$ cat config.mk
export PLATFORM = ihp-sg13g2
export DESIGN_NAME = mem_port_arbiter
export DESIGN_NICKNAME = d
export VERILOG_FILES = /design/src/rtl/mem_port_arbiter.sv
export SDC_FILE = /design/constraint.sdc
export NUM_CORES = 1
export LEC_CHECK = 0
export BUFFER_PORTS_ARGS = -buffer_cell sg13g2_buf_2
export CAP_MARGIN = 0
export CORE_MARGIN = 35
export CORE_UTILIZATION = 45
export DETAILED_ROUTE_END_ITERATION = 7
export PLACE_DENSITY_LB_ADDON = 0.3
export SLEW_MARGIN = 20
export SYNTH_ARGS = -nofsm -noshare
export SYNTH_HDL_FRONTEND = slang
export SYNTH_SLANG_ARGS = --single-unit
$ cat constraint.sdc
create_clock -name clk -period 2.6 [get_ports clk]
set_input_delay 0.52 -clock clk [delete_from_list [all_inputs] [get_ports clk]]
set_output_delay 0.52 -clock clk [all_outputs]
set_load 0.005 [all_outputs]
$ cat src/rtl/mem_port_arbiter.sv
// Shares one single-ported memory between instruction fetch and data access, one transaction at a time.
// Latency: grant at the edge a request is seen; completion is combinational with mem_ack (2 cycles minimum).
// Backpressure: requesters hold req (stalled) until their valid pulse; a hung memory is aborted after TIMEOUT cycles.
module mem_port_arbiter #(
   parameter int MAX_IF_WAIT = 4,
   parameter int TIMEOUT     = 16
) (
   input  logic        clk,
   input  logic        reset,
   input  logic        if_req,
   input  logic [31:0] if_addr,
   output logic [31:0] if_rdata,
   output logic        if_valid,
   input  logic        dm_req,
   input  logic        dm_we,
   input  logic [31:0] dm_addr,
   input  logic [31:0] dm_wdata,
   input  logic [3:0]  dm_wstrb,
   output logic [31:0] dm_rdata,
   output logic        dm_valid,
   output logic        mem_req,
   output logic        mem_we,
   output logic [31:0] mem_addr,
   output logic [31:0] mem_wdata,
   output logic [3:0]  mem_wstrb,
   input  logic        mem_ack,
   input  logic [31:0] mem_rdata,
   output logic        stall_if,
   output logic        stall_mem,
   output logic        bus_err
);

   localparam logic [1:0] IDLE    = 2'd0;
   localparam logic [1:0] BUSY_IF = 2'd1;
   localparam logic [1:0] BUSY_DM = 2'd2;

   localparam int SW = $clog2(MAX_IF_WAIT + 1);
   localparam int TW = (TIMEOUT > 2) ? $clog2(TIMEOUT) : 1;
   localparam logic [SW-1:0] STARVE_MAX = SW'(MAX_IF_WAIT);
   localparam logic [TW-1:0] TMO_LAST   = TW'(TIMEOUT - 1);

   logic [1:0]    state;
   logic [SW-1:0] starve;
   logic [TW-1:0] tcnt;
   logic          busy;
   logic          timeout_hit;
   logic          done;
   logic          conflict;
   logic          if_wins;
   logic          grant_if;
   logic          grant_dm;

   assign busy        = (state != IDLE);
   // ack on the last allowed cycle still counts as a normal completion
   assign timeout_hit = busy & ~mem_ack & (tcnt == TMO_LAST);
   assign done        = busy & (mem_ack | timeout_hit);

   // DM has priority unless fetch has already lost MAX_IF_WAIT conflicts in a row
   assign conflict = if_req & dm_req;
   assign if_wins  = if_req & (~dm_req | (starve == STARVE_MAX));
   assign grant_if = (state == IDLE) & if_wins;
   assign grant_dm = (state == IDLE) & dm_req & ~if_wins;

   assign if_valid  = (state == BUSY_IF) & done;
   assign dm_valid  = (state == BUSY_DM) & done;
   // an aborted transaction returns zero data
   assign if_rdata  = (if_valid & mem_ack) ? mem_rdata : '0;
   assign dm_rdata  = (dm_valid & mem_ack) ? mem_rdata : '0;
   assign bus_err   = timeout_hit;
   assign stall_if  = if_req & ~if_valid;
   assign stall_mem = dm_req & ~dm_valid;

   // arbitration FSM: grant from IDLE, return to IDLE on ack or abort
   always_ff @(posedge clk or posedge reset) begin
      if (reset) begin
         state <= IDLE;
      end else begin
         case (state)
            IDLE: begin
               if (grant_if)
                  state <= BUSY_IF;
               else if (grant_dm)
                  state <= BUSY_DM;
            end
            default: begin
               if (done)
                  state <= IDLE;
            end
         endcase
      end
   end

   // memory-side request registers, captured from the winner and held until completion
   always_ff @(posedge clk or posedge reset) begin
      if (reset) begin
         mem_req   <= 1'b0;
         mem_we    <= 1'b0;
         mem_addr  <= '0;
         mem_wdata <= '0;
         mem_wstrb <= '0;
      end else if (grant_if) begin
         mem_req   <= 1'b1;
         mem_we    <= 1'b0;
         mem_addr  <= if_addr & 32'hFFFF_FFFC;
         mem_wdata <= '0;
         mem_wstrb <= '0;
      end else if (grant_dm) begin
         mem_req   <= 1'b1;
         mem_we    <= dm_we;
         mem_addr  <= dm_addr & 32'hFFFF_FFFC;
         mem_wdata <= dm_wdata;
         mem_wstrb <= dm_we ? dm_wstrb : 4'b0000;
      end else if (done) begin
         mem_req   <= 1'b0;
         mem_we    <= 1'b0;
         mem_wstrb <= '0;
      end
   end

   // count conflicts lost by fetch; any fetch grant clears the count
   always_ff @(posedge clk or posedge reset) begin
      if (reset)
         starve <= '0;
      else if (grant_if)
         starve <= '0;
      else if (grant_dm & conflict & (starve != STARVE_MAX))
         starve <= starve + 1'b1;
   end

   // busy-cycle counter for the hung-memory abort
   always_ff @(posedge clk or posedge reset) begin
      if (reset)
         tcnt <= '0;
      else if (~busy | done)
         tcnt <= '0;
      else
         tcnt <= tcnt + 1'b1;
   end

endmodule

==> out/qor.yml, run 1 <==
outcome: "finished, violations left"
violations: "max-fanout violations"
setup_violations: 0
rsz0062_at_grt: "false"
fin_nets: 990
crit_arrival_ns: 1.43
metal2Wirelength_mm: 14.35
vias: 5018
drtIter0Drc: 292
grt_pass1_vias: 4974
start_util_pct: 47.41
overflow: 0
cellLeakagePower_uw: 0.4697
wl_metal3_mm: 14.19
synth_top_area_share_pct: 46.07
metal3_usage_pct: 15.10
root_buffer: "buf_4"
p_per_area_mw_per_mm2: 447.1
synth.area.top_cells: "dfrbpq_1, and2_1, o21ai_1"
synth_area_per_cell_um2: 15.05
port_buffers: 270
critPathCaptureType: "output port"
wire_per_inst_um: 34.39
placed_cells: 833
crit_required_ns: 2.08
ys_seq_elements: 77
busiest_layer: "Metal2"
grt_pass1_wl_mm: 40.65
drc: 0
syn2layout_area_growth_pct: 34.30
ir_drop_mv: 4.392
fp.dieH_um: 204.9
drt-total-wl_mm: 29.34
h-tree-depth: 4
die_width_um: 204.9
taps: 0
critical_path.max_stage_delay_ns: 0.23
layout_commonest_cell: "buf_2"
synth_cell_type_count: 28
skew_ns: 0.004909
crit_type: "flop to output port"
row_count: 34
grtUsagemetal4_pct: 0.07214
clk_pin_slew_ns: 0.03
drv_fanout: 1
critPathLaunchType: "flop"
cts_buffers: 17
gp_congestion: 0.6250
slowest_stage: "dfrbpq_1"
min_period_over_period_pct: 74.83
antenna_left: 0
maxCapViolations: 0
wl_metal4_um: 802
cp_cell_sequence: "nor2b_1 > and2_1 > buf_1 > buf_1 > and2_1 > buf_2"
dieArea_mm2: 0.04198
fin_setup_tns_ns: 0
synth_top_area_cell: "dfrbpq_1"
boundaryPins: 277
globalRouteTotalUtil_pct: 8.895
cts-hold-fix-buffers: 0
crit_path_max_fanout: 8
antenna_cells: 0
drt-vias-per-instance: 5.883
worstMarginPinSlew_ns: 0.3758
first_pass_iters: 4
worstSkewPairLatency_ns: 0.33
ys_seq_area_share_pct: 46.07
slew_violations: 0
grt_max_degree: 17
cts_max_path_buffers: 2
antenna_found_initial: 0
final_cell_mix: "buf_2, and2_1, dfrbpq_1"
place_area_mm2: 0.01059
fp.coreArea_mm2: 0.01727
hold_viol_final: 0
cts_sinks: 77
synth_warnings: 1
cts_setup_buffers: 0
grt_use_metal2_pct: 20.98
syn_area_mm2: 0.008188
synthCells: 544
drive_above_1_share_pct: 34.70
dp_hpwl_mm: 25.33
fin_crit_ns: 1.946
hp-class: "flop to flop"
max_freq_mhz: 514.0
relSlewSlack_pct: 85.01
cts_tree: "built"
layout.cells.non_filler: 853
fin_area_mm2: 0.01100
ctsResizeCount: 0
==> cell usage after synthesis <==
master and n:
nor2_2 4, nand3_1 23, xnor2_1 1, nand4_1 6, nor2_1 33, a21oi_1 37
buf_4 5, nor2b_1 6, dfrbpq_1 77, nand2b_1 16, buf_8 7, a221oi_1 16
nor4_1 14, inv_1 24, tielo 1, or2_1 15, o21ai_1 59, a21o_1 17
nand2_2 2, buf_2 20, buf_1 20, and2_1 81, xor2_1 2, nand2_1 20
a21oi_2 2, inv_2 1, nand3b_1 14, nor3_1 21
==> layout make-up <==
cell class | count | area [um^2]
Clock inverter | 3 | 16.33
Multi-Input combinational cell | 389 | 3707
Inverter | 25 | 137.9
Timing Repair Buffer | 340 | 2957
Clock buffer | 17 | 391.9
Sequential cell | 77 | 3772
Fill cell | 881 | 6276
Tie cell | 2 | 14.52
==> path summary, 6_finish.rpt <==
check	start	end	slack, ns	cells after the start
setup reg to reg	starve[0]	mem_wdata[25]	1.10	7
min in group asynchronous	reset	mem_wdata[8]	0.54	2
setup / recovery	state[1]	dm_rdata[22]	0.65	6
max in group asynchronous	reset	mem_addr[13]	1.50	4
hold reg to reg	mem_we	mem_we	0.30	2
hold / removal	mem_we	mem_we	0.30	2
==> per-stage QoR <==
step                      util (%)  total power, uW  setup slack, ns  hold slack (ns)
after floorplan                  -             3358           0.5343           0.2812
after global routing         63.67             5204           0.4949           0.3186
after detailed placement     61.30             4169           0.7520           0.2930
after global placement       61.30             4099           0.7898           0.2852
after CTS                    63.67             4950           0.6439           0.3028
final                        63.67             4916           0.6543           0.3026
==> state kept, by name (all words and copies together), names as in the netlist <==
register	cells
mem_addr	30
mem_req	1
mem_wdata	32
mem_we	1
mem_wstrb	4
starve	3
state	2
tcnt	4
==> cell families (layout without fill, tap and decap cells) <==
family / after synthesis / after routing / synth area share (%)
AO/OA/AOI/OAI: 131 / 131 / 16.46
XOR/XNOR: 3 / 3 / 0.5318
buffers and inverters: 77 / 385 / 8.575
flip-flops: 77 / 77 / 46.07
other: 1 / 2 / 0.08863
AND/OR/NAND/NOR: 255 / 255 / 28.27
==> critical path: cells and delay by family, from the launching register on <==
kind | cells | cell delay [ns]
AND/OR/NAND/NOR | 3 | 0.45
flip-flops | 1 | 0.23
buffers and inverters | 3 | 0.41
==> routing by layer <==
layer / vias to the layer above / share of wire [%]
Metal5: - / 0
Metal4: 0 / 2.7
Metal3: 157 / 48
Metal2: 2341 / 49
Metal1: 2520 / -
==> power by group <==
part / total, uW / internal [uW] / switching, uW
clock network: 773 / 466 / 307
logic: 1660 / 766 / 895
registers: 2480 / 2280 / 196
total: 4920 / 3520 / 1400
No activity file was read; power rests on OpenSTA's default activity.
==> run 2, diff against run 1 <==
==> constraint.sdc (replaced) <==
create_clock -name clk -period 2 [get_ports clk]
set_input_delay 0.4 -clock clk [delete_from_list [all_inputs] [get_ports clk]]
set_output_delay 0.4 -clock clk [all_outputs]
set_load 0.005 [all_outputs]
==> out/qor.yml, run 2 (same netlist as run 1, synthesis figures left out) <==
cts_buffers: 17  # unchanged
globalRouteTotalUtil_pct: 8.966  # was 8.895%
cts_tree: "built"  # unchanged
path_buf_inv: 3  # unchanged
top_regs: "mem_wdata x32, mem_addr x30"  # unchanged
drt-total-wl_mm: 29.76  # was 29.34 mm
cts_setup_buffers: 0  # unchanged
cellLeakagePower_uw: 0.4628  # was 0.4697 uW
fill_cells: 912  # was 881
top_register: "mem_wdata"  # unchanged
worstSkewPairLatency_ns: 0.33  # about the same
dieArea_mm2: 0.04198  # unchanged
crit_type: "flop to output port"  # unchanged
overflow: 0  # unchanged
row_count: 34  # unchanged
grt_pass1_wl_mm: 41.10  # was 40.65 mm
antenna_found_initial: 0  # unchanged
relSlewSlack_pct: 85.12  # was 85.01%
crit_family: "simple AND/OR/NAND/NOR gates"  # unchanged
fin_setup_tns_ns: 0  # unchanged
critPathLaunchType: "flop"  # unchanged
crit_path_max_fanout: 8  # unchanged
crit_required_ns: 1.60  # was 2.08 ns
worst_slack_ns: 0.1622  # was 0.6543 ns
clk_pin_slew_ns: 0.03  # about the same
vias: 5093  # was 5018
final_cell_mix: "buf_2, and2_1, dfrbpq_1"  # unchanged
syn2layout_area_growth_pct: 34.57  # was 34.30%
cts-hold-fix-buffers: 0  # unchanged
layout_commonest_cell: "buf_2"  # unchanged
worstMarginPinSlew_ns: 0.3731  # was 0.3758 ns
dp_slack_ns: 0.3862  # was 0.7520 ns
final_core_util_pct: 63.79  # was 63.67%
skew_ns: 0.005369  # was 0.004909 ns
slowest_stage: "dfrbpq_1"  # unchanged
antenna_cells: 0  # unchanged
critPathCaptureType: "output port"  # unchanged
layout.area.seq_mm2: 0.003772  # unchanged
largest_reg_flops: 32  # unchanged
fin_crit_ns: 1.838
drv_fanout: 1  # unchanged
dp_hpwl_mm: 25.58  # was 25.33 mm
finalHoldWorstSlack_ns: 0.2422  # was 0.3026 ns
root_buffer: "buf_4"  # unchanged
slew_violations: 0  # unchanged
hp-class: "input port to flop"  # was flop to flop
outcome: "finished, violations left"  # unchanged
power_uw: 6434  # was 4916 uW
drive_above_1_share_pct: 35.09  # was 34.70%
whs_path_depth: 3  # was 2
violations: "max-fanout violations"  # unchanged
boundaryPins: 277  # unchanged
critical_path.max_stage_delay_ns: 0.23  # about the same
wire_per_inst_um: 34.80  # was 34.39 um
fp.dieH_um: 204.9  # unchanged
cts_sinks: 77  # unchanged
min_period_over_period_pct: 91.89
port_buffers: 270  # unchanged
max_freq_mhz: 544.1
min-delay-start: "dm_wdata[22]"  # was mem_we
hold_viol_final: 0  # unchanged
gp_congestion: 0.6270  # was 0.6250
drtIter0Drc: 272  # was 292
reg2reg_from: "state[0]"  # was starve[0]
setup_violations: 0  # unchanged
cts_max_path_buffers: 2  # unchanged
grt_pass1_vias: 5094  # was 4974
r2r_cells: 6  # was 7
taps: 0  # unchanged
maxCapViolations: 0  # unchanged
fp.coreArea_mm2: 0.01727  # unchanged
rr_endpoint: "mem_addr[7]"  # was mem_wdata[25]
grt_max_degree: 17  # unchanged
drc: 0  # unchanged
min_to: "mem_wdata[22]"  # was mem_we
crit_arrival_ns: 1.44  # was 1.43 ns
p_per_area_mw_per_mm2: 583.9  # was 447.1 mW/mm^2
ctsResizeCount: 0  # unchanged
fin_nets: 992  # was 990
die_width_um: 204.9  # unchanged
ir_drop_mv: 9.847  # was 4.392 mV
h-tree-depth: 4  # unchanged
rsz0062_at_grt: "false"  # unchanged
multi_input_area_mm2: 0.003707  # unchanged
r2r_setup_slack_ns: 0.63  # was 1.10 ns
start_util_pct: 47.41  # unchanged
antenna_left: 0  # unchanged
drt-vias-per-instance: 5.957  # was 5.883
startpoint: "state[1]"  # unchanged
cp_cell_sequence: "nor2b_1 > and2_1 > buf_1 > buf_1 > and2_1 > buf_2"  # unchanged
first_pass_iters: 4  # unchanged
[run 2: layer usage]
layer / GRT usage, % / routed length, um / vias to the layer above
Metal1: - / - / 2529
Metal4: 0.06183 / 596 / 0
Metal3: 15.38 / 14380 / 123
Metal5: 0 / 0 / -
Metal2: 20.95 / 14780 / 2441
[run 2: where the power goes]
group          switching, uW  total, uW  internal (uW)
Clock                    417       1020            607
Combinational           1190       2190           1000
Sequential               253       3220           2970
[run 2: stage by stage]
step	instance area [um^2]	std cells
3_3_place_gp	10610	835
6_report	11020	855
3_5_place_dp	10610	835
5_1_grt	11020	855
2_1_floorplan	8196	545
4_1_cts	11020	855
[run 2: how the worst max path moves through the flow]
stage / endpoint / slack [ns] / cells after the start
after floorplan: mem_addr[10] / 0.05 / 1
after global placement: mem_addr[7] / 0.44 / 7
after detailed placement: dm_rdata[12] / 0.39 / 6
after CTS: dm_rdata[12] / 0.15 / 6
after global routing: dm_rdata[18] / 0.04 / 6
final: dm_rdata[12] / 0.16 / 6
[run 2: area by class of cell]
class | instances | share of cell area (%)
Tie cell | 2 | 0.1317
Inverter | 25 | 1.251
Sequential cell | 77 | 34.23
Timing Repair Buffer | 342 | 27.04
Multi-Input combinational cell | 389 | 33.64
Clock inverter | 3 | 0.1482
Clock buffer | 17 | 3.557
[run 2: worst register-to-register path, stage by stage, from the launching register on]
cell      delay [ns]
dfrbpq_1        0.22
nor2_2          0.13
buf_1           0.21
buf_1           0.21
buf_1           0.16
buf_1           0.19
a221oi_1        0.12
==> run 3, diff against run 2 <==
--- a/config.mk
+++ b/config.mk
@@ -11,6 +11,7 @@
 export CORE_UTILIZATION = 45
 export DETAILED_ROUTE_END_ITERATION = 7
 export PLACE_DENSITY_LB_ADDON = 0.3
+export SETUP_SLACK_MARGIN = 0.2
 export SLEW_MARGIN = 20
 export SYNTH_ARGS = -nofsm -noshare
 export SYNTH_HDL_FRONTEND = slang
==> out/qor.yml, run 3 (same netlist as run 1, synthesis figures left out) <==
min-delay-start: "dm_wdata[22]"  # unchanged
taps: 0  # unchanged
worstMarginPinSlew_ns: 0.3634  # was 0.3731 ns
wire_per_inst_um: 34.32  # was 34.80 um
fin_crit_ns: 1.690  # was 1.838 ns
p_per_area_mw_per_mm2: 581.7  # was 583.9 mW/mm^2
reg2reg_from: "starve[0]"  # was state[0]
grt_pass1_vias: 5178  # was 5094
largest_reg_flops: 32  # unchanged
top_regs: "mem_wdata x32, mem_addr x30"  # unchanged
startpoint: "state[1]"  # unchanged
power_uw: 6424  # was 6434 uW
cts_buffers: 17  # unchanged
fin_setup_tns_ns: 0  # unchanged
first_pass_iters: 5  # was 4
fill_cells: 892  # was 912
comb_power_share_pct: 34.0  # about the same
antenna_cells: 0  # unchanged
grt_max_degree: 17  # unchanged
violations: "max-fanout violations"  # unchanged
drv_fanout: 1  # unchanged
rr_endpoint: "mem_wdata[18]"  # was mem_addr[7]
crit_required_ns: 1.60  # about the same
critPathLaunchType: "flop"  # unchanged
whs_path_depth: 3  # unchanged
drtIter0Drc: 351  # was 272
row_count: 34  # unchanged
port_buffers: 270  # unchanged
min_to: "mem_wdata[22]"  # unchanged
fp.coreArea_mm2: 0.01727  # unchanged
cts-hold-fix-buffers: 0  # unchanged
fin_nets: 992  # unchanged
ir_drop_mv: 9.264  # was 9.847 mV
gp_congestion: 0.6302  # was 0.6270
dp_hpwl_mm: 25.38  # was 25.58 mm
slew_violations: 0  # unchanged
antenna_found_initial: 0  # unchanged
layout_commonest_cell: "buf_2"  # unchanged
cts_tree: "built"  # unchanged
crit_type: "flop to output port"  # unchanged
r2r_setup_slack_ns: 0.60  # was 0.63 ns
relSlewSlack_pct: 85.51  # was 85.12%
h-tree-depth: 4  # unchanged
overflow: 0  # unchanged
die_width_um: 204.9  # unchanged
top_register: "mem_wdata"  # unchanged
critical_path.max_stage_delay_ns: 0.23  # about the same
vias: 5024  # was 5093
drt-total-wl_mm: 29.34  # was 29.76 mm
power.internal_uw: 4587  # was 4578 uW
critPathCaptureType: "output port"  # unchanged
clk_pin_slew_ns: 0.03  # about the same
cellLeakagePower_uw: 0.4647  # was 0.4628 uW
grt_pass1_wl_mm: 40.92  # was 41.10 mm
setup_violations: 0  # unchanged
skew_ns: 0.006874  # was 0.005369 ns
slowest_stage: "dfrbpq_1"  # unchanged
switchingPower_uw: 1836  # was 1855 uW
crit_path_max_fanout: 8  # unchanged
antenna_left: 0  # unchanged
boundaryPins: 277  # unchanged
cts_max_path_buffers: 2  # unchanged
crit_top_cell: "buf_2"
crit_arrival_ns: 1.29  # was 1.44 ns
drc: 0  # unchanged
rsz0062_at_grt: "true"  # was false
cts_sinks: 77  # unchanged
dieArea_mm2: 0.04198  # unchanged
maxCapViolations: 0  # unchanged
clock_power_share_pct: 15.8  # was 15.9%
placed_cells: 835  # unchanged
p_sw_share_pct: 28.58  # was 28.84%
start_util_pct: 47.41  # unchanged
hold_viol_final: 0  # unchanged
worstSkewPairLatency_ns: 0.33  # about the same
globalRouteTotalUtil_pct: 8.917  # was 8.966%
final_cell_mix: "buf_2, and2_1, dfrbpq_1"  # unchanged
drt-vias-per-instance: 5.876  # was 5.957
hp-class: "input port to flop"  # unchanged
max_freq_mhz: 591.8  # was 544.1 MHz
r2r_cells: 7  # was 6
root_buffer: "buf_4"  # unchanged
outcome: "finished, violations left"  # unchanged
min_period_over_period_pct: 84.49  # was 91.89%
cp_cell_sequence: "nor2b_2 > and2_2 > buf_2 > buf_2 > and2_1 > buf_2"  # was nor2b_1 > and2_1 > buf_1 > buf_1 > and2_1 > buf_2
syn2layout_area_growth_pct: 34.85  # was 34.57%
drive_above_1_share_pct: 36.02  # was 35.09%
share_seq_of_total_power_pct: 50.2  # was 50.1%
layout.cells.non_filler: 855  # unchanged
fp.dieH_um: 204.9  # unchanged
==> run 3: cell count changes in the layout (fill, tap and decap cells not counted) <==
cell,change
buf_1,-3
and2_1,-2
and2_2,+2
buf_2,+2
nor2b_1,-2
nor2b_2,+2
buf_4,+1
inv_1,-1
inv_2,+1
==> run 3: worst max-delay path by stage <==
| stage | endpoint | slack [ns] | depth (start not counted) |
|---|---|---|---|
| 2_1_floorplan | dm_rdata[0] | 0.69 | 5 |
| 3_3_place_gp | dm_rdata[27] | 0.46 | 6 |
| 3_5_place_dp | dm_rdata[28] | 0.41 | 6 |
| 4_1_cts | dm_rdata[28] | 0.22 | 6 |
| 5_1_grt | dm_rdata[28] | 0.20 | 6 |
| 6_report | dm_rdata[26] | 0.31 | 6 |
==> run 3: timing repair <==
action / CTS / global route
setup endpoints to repair: 8 / 34
setup buffers: 0 / 0
gates resized for setup: 1 / 6
==> run 3: power groups by stage <==
| stage | clock network (uW) | logic, uW | registers [uW] |
|---|---|---|---|
| after floorplan | 0 | 1160 | 3200 |
| after CTS | 1030 | 2190 | 3220 |
| final | 1020 | 2180 | 3220 |
| after detailed placement | 0 | 2190 | 3240 |
| after global placement | 0 | 2130 | 3210 |
| after global routing | 1090 | 2420 | 3270 |
==> run 3: worst max-delay path, delay by kind of cell, from the launching register on <==
kind,cells,cell delay [ns]
and+or+nand+nor,3,0.40
buffers and inverters,3,0.33
DFF,1,0.23
==> run 3: final cells by class <==
class,instances,area [um^2],area share [%]
clock inverters,3,16.33,0.1479
flip-flops and latches,77,3772,34.16
multi-input cells,389,3718,33.67
clock buffers,17,391.9,3.549
inverters,25,139.7,1.265
tie cells,2,14.52,0.1314
repair buffers,342,2990,27.08
==> run 3: per-layer routing <==
layer / part of all wire (%) / wire length (um) / vias to the layer above / GRT usage, %
Metal1: - / - / 2519 / -
Metal2: 47 / 13940 / 2366 / 20.51
Metal3: 49 / 14410 / 137 / 15.45
Metal4: 3.4 / 987 / 2 / 0.2061
Metal5: 0.020 / 6 / - / 0
==> run 3: through the flow <==
step                      worst slack [ns]  utilization, %  hold slack, ns  instance area, um^2
after detailed placement            0.4096           61.47          0.2928                10620
after CTS                           0.2247           63.84          0.2191                11030
final                               0.3102           63.93          0.2387                11040
after floorplan                     0.6896               -          0.2812                 8197
after global placement              0.4649           61.47          0.2877                10620
after global routing                0.1966           63.93          0.2049                11040
